### config.mk
export PLATFORM = asap7
export DESIGN_NAME = cbm_step_scheduler
export DESIGN_NICKNAME = d
export VERILOG_FILES = /design/src/rtl/cbm_step_scheduler_pkg.sv /design/src/rtl/cbm_step_scheduler_substep_counter.sv /design/src/rtl/cbm_step_scheduler.sv
export SDC_FILE = /design/constraint.sdc
export NUM_CORES = 1
export LEC_CHECK = 0
export BUFFER_PORTS_ARGS = -buffer_cell BUFx2_ASAP7_75t_R
export CAP_MARGIN = 0
export CORE_MARGIN = 1
export CORE_UTILIZATION = 55
export CORNER = BC
export DETAILED_ROUTE_END_ITERATION = 12
export PLACE_DENSITY = 0.92
export SLEW_MARGIN = 20
export SYNTH_ARGS = -nofsm -noshare
export SYNTH_HDL_FRONTEND = slang
export SYNTH_SLANG_ARGS = --single-unit
### constraint.sdc
# times in ps, capacitances in fF
create_clock -name iCLK -period 545 [get_ports iCLK]
set_clock_uncertainty 20 [all_clocks]
set_input_delay 27.25 -clock iCLK [delete_from_list [all_inputs] [get_ports iCLK]]
set_output_delay 27.25 -clock iCLK [all_outputs]
set_load 2 [all_outputs]
### src/rtl/cbm_step_scheduler_pkg.sv
// ============================================================================
// Module   : cbm_step_scheduler_pkg
// Purpose  : Shared definitions for the CBM step scheduler: default datapath
//            geometry (NI, WR mirror Parameter.vh) and the scheduler FSM
//            state encoding.
// Contents : c_NI, c_WR, c_NSUB defaults; schedState_t (IDLE/LOAD/RUN/DONE)
// Revision : 1.0  initial release
// ============================================================================
`default_nettype none

package cbm_step_scheduler_pkg;

    // Defaults mirrored from Parameter.vh (DECLARE_PARAMETERS)
    localparam int c_NI   = 4;      // input-state element count
    localparam int c_WR   = 8;      // bits per element
    localparam int c_NSUB = 256;    // encoder beats per time step

    typedef enum logic [1:0] {
        ST_IDLE = 2'd0,
        ST_LOAD = 2'd1,
        ST_RUN  = 2'd2,
        ST_DONE = 2'd3
    } schedState_t;

endpackage

`default_nettype wire

### src/rtl/cbm_step_scheduler_substep_counter.sv
// ============================================================================
// Module   : SubstepCounter
// Purpose  : Modulo-NSUB beat counter for one reservoir time step.
//            Clear has priority over enable. oTerminal is combinational and
//            flags the beat that carries the count NSUB-1 (only when enabled).
// Ports    : clk, rst (async, active-high), iClear, iEnable -> oTerminal
// Revision : 1.0  initial release
// ============================================================================
`default_nettype none

module SubstepCounter
    import cbm_step_scheduler_pkg::*;
#(
    parameter int NSUB = c_NSUB
) (
    input  logic clk,
    input  logic rst,
    input  logic iClear,
    input  logic iEnable,
    output logic oTerminal
);

    localparam int CW = (NSUB > 1) ? $clog2(NSUB) : 1;
    localparam logic [CW-1:0] c_LAST = CW'(NSUB - 1);

    logic [CW-1:0] r_count;

    assign oTerminal = iEnable && (r_count == c_LAST);

    always_ff @(posedge clk or posedge rst) begin
        if (rst) begin
            r_count <= '0;
        end else if (iClear) begin
            r_count <= '0;
        end else if (iEnable) begin
            // Explicit wrap so non-power-of-two NSUB still counts 0..NSUB-1
            r_count <= oTerminal ? '0 : r_count + CW'(1);
        end
    end

endmodule

`default_nettype wire

### src/rtl/cbm_step_scheduler.sv
// ============================================================================
// Module   : cbm_step_scheduler
// Purpose  : Sequences reservoir time steps into the CBM encoder. Each step
//            accepts one input-state word upstream, holds it, and replays it
//            on the encoder input-state channel for exactly NSUB beats.
//            A host start pulse launches a run of iNumSteps steps.
// Ports    : iCLK, iRST (async, active-high)
//            iStart, iNumSteps          run control
//            oBusy, oStepDone, oRunDone, oStepCount, oWashout  status
//            *_AS_InputState            upstream sample channel (valid/ready)
//            *_BM_InputState            encoder input-state channel
// Options  : CBM_SCHED_WASHOUT_EN - flag the first WASHOUT steps on oWashout;
//            when undefined oWashout is tied low.
// Revision : 1.0  initial release
// ============================================================================
`default_nettype none

module cbm_step_scheduler
    import cbm_step_scheduler_pkg::*;
#(
    parameter int NI      = c_NI,
    parameter int WR      = c_WR,
    parameter int NSUB    = c_NSUB,
    parameter int SW      = 16,
    parameter int WASHOUT = 8
) (
    input  logic             iCLK,
    input  logic             iRST,
    input  logic             iStart,
    input  logic [SW-1:0]    iNumSteps,
    output logic             oBusy,
    output logic             oStepDone,
    output logic             oRunDone,
    output logic [SW-1:0]    oStepCount,
    output logic             oWashout,
    input  logic             iValid_AS_InputState,
    output logic             oReady_AS_InputState,
    input  logic [NI*WR-1:0] iData_AS_InputState,
    output logic             oValid_BM_InputState,
    input  logic             iReady_BM_InputState,
    output logic [NI*WR-1:0] oData_BM_InputState
);

    localparam int c_DW = NI * WR;

    if (NSUB < 2) begin : g_nsubCheck
        $error("cbm_step_scheduler: NSUB must be at least 2");
    end
    if (WASHOUT < 0) begin : g_washoutCheck
        $error("cbm_step_scheduler: WASHOUT must be non-negative");
    end

    schedState_t     r_state;
    logic [SW-1:0]   r_numSteps;
    logic [SW-1:0]   r_stepCount;
    logic [c_DW-1:0] r_hold;
    logic            r_busy;
    logic            r_readyAs;
    logic            r_validBm;
    logic            r_runDone;

    logic            w_upXfer;
    logic            w_beat;
    logic            w_lastBeat;
    logic [SW-1:0]   w_nextCount;

    // r_readyAs is high exactly in LOAD, r_validBm exactly in RUN
    assign w_upXfer    = r_readyAs & iValid_AS_InputState;
    assign w_beat      = r_validBm & iReady_BM_InputState;
    assign w_nextCount = r_stepCount + SW'(1);

    SubstepCounter #(
        .NSUB (NSUB)
    ) u_substep (
        .clk       (iCLK),
        .rst       (iRST),
        .iClear    (w_upXfer),
        .iEnable   (w_beat),
        .oTerminal (w_lastBeat)
    );

    // FSM with the handshake/status flags registered alongside the state
    always_ff @(posedge iCLK or posedge iRST) begin
        if (iRST) begin
            r_state     <= ST_IDLE;
            r_numSteps  <= '0;
            r_stepCount <= '0;
            r_hold      <= '0;
            r_busy      <= 1'b0;
            r_readyAs   <= 1'b0;
            r_validBm   <= 1'b0;
            r_runDone   <= 1'b0;
        end else begin
            unique case (r_state)
                ST_IDLE: begin
                    if (iStart) begin
                        r_stepCount <= '0;
                        r_busy      <= 1'b1;
                        if (iNumSteps != '0) begin
                            r_numSteps <= iNumSteps;
                            r_readyAs  <= 1'b1;
                            r_state    <= ST_LOAD;
                        end else begin
                            r_runDone  <= 1'b1;
                            r_state    <= ST_DONE;
                        end
                    end
                end
                ST_LOAD: begin
                    if (w_upXfer) begin
                        r_hold    <= iData_AS_InputState;
                        r_readyAs <= 1'b0;
                        r_validBm <= 1'b1;
                        r_state   <= ST_RUN;
                    end
                end
                ST_RUN: begin
                    if (w_lastBeat) begin
                        r_stepCount <= w_nextCount;
                        r_validBm   <= 1'b0;
                        if (w_nextCount == r_numSteps) begin
                            r_runDone <= 1'b1;
                            r_state   <= ST_DONE;
                        end else begin
                            r_readyAs <= 1'b1;
                            r_state   <= ST_LOAD;
                        end
                    end
                end
                ST_DONE: begin
                    r_runDone <= 1'b0;
                    r_busy    <= 1'b0;
                    r_state   <= ST_IDLE;
                end
                default: begin
                    r_state <= ST_IDLE;
                end
            endcase
        end
    end

    assign oBusy                = r_busy;
    assign oRunDone             = r_runDone;
    assign oStepCount           = r_stepCount;
    assign oReady_AS_InputState = r_readyAs;
    assign oValid_BM_InputState = r_validBm;
    // Final-beat pulse must coincide with the beat itself, so it is decoded
    assign oStepDone            = w_lastBeat;
    // Hold register is only exposed while the step is being replayed
    assign oData_BM_InputState  = r_validBm ? r_hold : '0;

`ifdef CBM_SCHED_WASHOUT_EN
    assign oWashout = r_busy && (int'(r_stepCount) < WASHOUT);
`else
    assign oWashout = 1'b0;
`endif

endmodule

`default_nettype wire

==> results.yml <==
power:
  p_leak_nw: 46.63
  p_sw_mw: 0.3765
  p_comb_share_pct: 50.3
  ir_worst_vdd_uv: 5206
  pwr-share-clk_pct: 12.8
  powerDensity_mw_per_mm2: 12180
  power_frac_seq_pct: 36.9
  p_int_mw: 0.6809
  switching_share_pct: 35.61
final_layout:
  antennaDiodeCount: 0
  fin_util_pct: 77.88
  area_growth_pct: 39.91
  fill_cells: 438
  drive_gt1_share_pct: 50.47
  nNetsFinal: 799
logic_synthesis:
  synth.avg_cell_area_um2: 0.1470
  synthCells: 422
  synth_compound_area_share_pct: 17.25
  yosysUniqueCellTypes: 31
  yosys_warnings: 1
  synthSimpleGateAreaFrac_pct: 23.38
  synth_comb_area_leader: "simple AND/OR/NAND/NOR gates"
  synth-seq-area-share_pct: 47.66
  yosys.area_share.adder_pct: 0
  netlist_area_um2: 62.04
  synth_xor_area_share_pct: 6.275
  ys_seq_elements: 78
setup_path:
  end_kind: "flop"
  worstPathCellList: "OR5x1 -> OR3x2 -> OR3x1 -> XNOR2x2 -> AOI211x1 -> OR4x1 -> AOI22x1"
  critPathMaxFanout: 10
  crit_path_max_incr_delay_ps: 60
  arrival_ps: 337
  cpMaxStageDelayCell: "OR5x1"
  crit_family: "simple AND/OR/NAND/NOR gates"
  critPathLaunchType: "flop"
  crit_start: "oStepCount[4]"
  rr_startpoint: "oStepCount[4]"
  crit_required_ps: 559
  critPathKind: "reg2reg"
  critPathBufInv: 0
timing:
  tns_ps: 0
  maxSlewHeadroom_pct: 24.90
  setup_viol: 0
  max_freq_ghz: 3.091
  slew_viol_final: 0
  worst_slew_pin_slew_ps: 240.3
  fin_crit_sh_pct: 59.36
  grt_setup_unrepaired: "false"
  layout_min_cycle_time_ps: 323.5
  whs_ps: 6.206
  hold_violations: 0
clock_tree:
  clk_latency_ps: 49
  numCtsBuffers: 9
  cts.sinks: 78
  cts_max_path_buffers: 2
  path_clk_slew_ps: 30
  cts_tree: "built"
  cts-root-buf: "BUFx2"
  htreeDepth: 3
die:
  die_x_um: 12.62
  std_cell_rows: 39
  coreArea_um2: 111.5
  start_util_pct: 55.66
  die_y_um: 12.62
  dieArea_um2: 159.3
  ios: 107
detailed_routing:
  vias: 5349
  drc_errors: 0
  initialDrtViolationCount: 149
  detail_route.vias_per_cell: 6.468
  routedWlPerCell_um: 1.911
  wl_m4_um: 188
  drt-m2-wl_um: 486
  drtAntennaViolNets: 0
  wl_m3_um: 863
  drt_first_pass_iters: 4
  wl_um: 1580
placed_design:
  hpwl_um: 918.4
  gp_congestion: 0.5522
  port_buffers: 105
global_route:
  overflow: 0
  first_global_vias: 4929
  grt_max_degree: 79
  track_usage_pct: 11.65
  grt_pass1_wl_um: 2419
min_path:
  hold_start: "iData_AS_InputState[9]"
  hold_class: "in2reg"
job:
  cap_violations: 0
run_status:
  status: "completed"
## per-stage QoR
stage / area [µm²] / instances / power, mW / setup slack [ps]
2_1_floorplan: 65.41 / 499 / 0.7297 / 255.3
3_3_place_gp: 73.41 / 657 / 0.8048 / 229.6
3_5_place_dp: 73.41 / 657 / 0.8137 / 225.8
4_1_cts: 84.77 / 806 / 1.030 / 224.1
5_1_grt: 86.79 / 827 / 1.088 / 215.7
6_report: 86.79 / 827 / 1.057 / 221.5
## cell type report
class	count	area, µm²	share of cell area [%]
Tie cell	79	3.455	3.981
Timing Repair Buffer	262	19.61	22.59
Inverter	28	1.254	1.445
Multi-Input combinational cell	288	29.12	33.55
Clock inverter	2	0.1604	0.1848
Tap cell	78	2.274	2.621
Clock buffer	12	1.356	1.562
Sequential cell	78	29.57	34.07
## cell usage after synthesis
cell type | number | area [µm²]
DFFASRHQNx1 | 78 | 29.57
OA21x2 | 58 | 5.919
AND2x2 | 6 | 0.5249
XOR2x2 | 11 | 1.764
INVx2 | 1 | 0.05832
TIELOx1 | 1 | 0.04374
OR3x2 | 1 | 0.1021
AOI211x1 | 1 | 0.1750
TIEHIx1 | 1 | 0.04374
OR2x2 | 9 | 0.7873
XNOR2x2 | 10 | 1.604
AO22x2 | 1 | 0.1458
OR4x1 | 9 | 0.9185
BUFx2 | 24 | 1.750
OA211x2 | 3 | 0.3499
OR3x1 | 14 | 1.225
INVx1 | 27 | 1.181
AO21x1 | 21 | 1.837
OR5x1 | 6 | 0.6998
AND4x1 | 2 | 0.2041
NOR2x1 | 40 | 3.499
BUFx6f | 2 | 0.2916
XNOR2x1 | 3 | 0.5249
NAND2x1 | 60 | 5.249
AO22x1 | 2 | 0.2624
AO32x1 | 2 | 0.2333
OAI21x1 | 11 | 1.283
NOR3x1 | 1 | 0.1604
AND3x1 | 13 | 1.137
AOI22x1 | 1 | 0.1458
AOI21x1 | 3 | 0.3499
## cells by family after synthesis
| kind of cell | after synthesis |
|---|---|
| AO/OA/AOI/OAI | 103 |
| buffers and inverters | 54 |
| flip-flops | 78 |
| other | 2 |
| AND/OR/NAND/NOR | 161 |
| XOR/XNOR | 24 |
## what timing repair did
item | CTS | global route
setup buffers | 0 | 0
resized for setup | 0 | 0
hold buffers | 135 | 19
endpoints found under the hold margin | 57 | 31
## state kept, by name, indices dropped and copies added, names as in the netlist
name                  cells
r_state                   2
u_substep.r_count         8
oRunDone                  1
r_hold                   32
oStepCount               16
oReady_AS_InputState      1
r_numSteps               16
oBusy                     1
oValid_BM_InputState      1
## power groups by stage
| stage | registers [mW] | logic, mW | clock network [mW] |
|---|---|---|---|
| global route | 0.394 | 0.551 | 0.142 |
| finish | 0.390 | 0.532 | 0.136 |
| detailed placement | 0.393 | 0.421 | 0 |
| CTS | 0.387 | 0.508 | 0.135 |
| global placement | 0.391 | 0.414 | 0 |
| floorplan | 0.375 | 0.354 | 0 |
## cell usage in the layout, fill, tap and decap left out
cell         instances
AND2x2               6
AND3x1              13
AND4x1               2
AO21x1              21
AO22x1               2
AO22x2               1
AO32x1               2
AOI211x1             1
AOI21x1              3
AOI22x1              1
BUFx12               3
BUFx16f              2
BUFx2              268
BUFx3                1
DFFASRHQNx1         78
INVx1               26
INVx2                2
INVx3                1
INVx4                1
NAND2x1             60
NOR2x1              40
NOR3x1               1
OA211x2              3
OA21x2              58
OAI21x1             11
OR2x2                9
OR3x1               13
OR3x2                2
OR4x1                9
OR5x1                6
TIEHIx1             78
TIELOx1              1
XNOR2x1              3
XNOR2x2             10
XOR2x2              11
## worst reg2reg max path, stage delays in order, from the launching register on
cell	delay (ps)
DFFASRHQNx1	58
OR5x1	60
OR3x2	44
OR3x1	39
XNOR2x2	28
AOI211x1	13
OR4x1	36
AOI22x1	14
## per-layer routing
layer | share of wire, % | vias up | track usage (%)
M4 | 12 | 53 | 3.083
M2 | 31 | 2877 | 24.47
M7 | 0 | - | 0
M5 | 2.7 | 0 | 3.389
M1 | - | 1959 | -
M3 | 55 | 460 | 25.73
M6 | 0 | 0 | 0
## path summary, 6_finish.rpt
check	to	slack (ps)	cells after the start
max reg2reg	r_state[1]	221	7
max	r_state[1]	221	7
max in group asynchronous	r_hold[31]	463	6
min in group asynchronous	oStepCount[15]	9	6
min reg2reg	u_substep.r_count[4]	31	2
min	r_hold[9]	6	5
(Power assumes the default switching activity.)
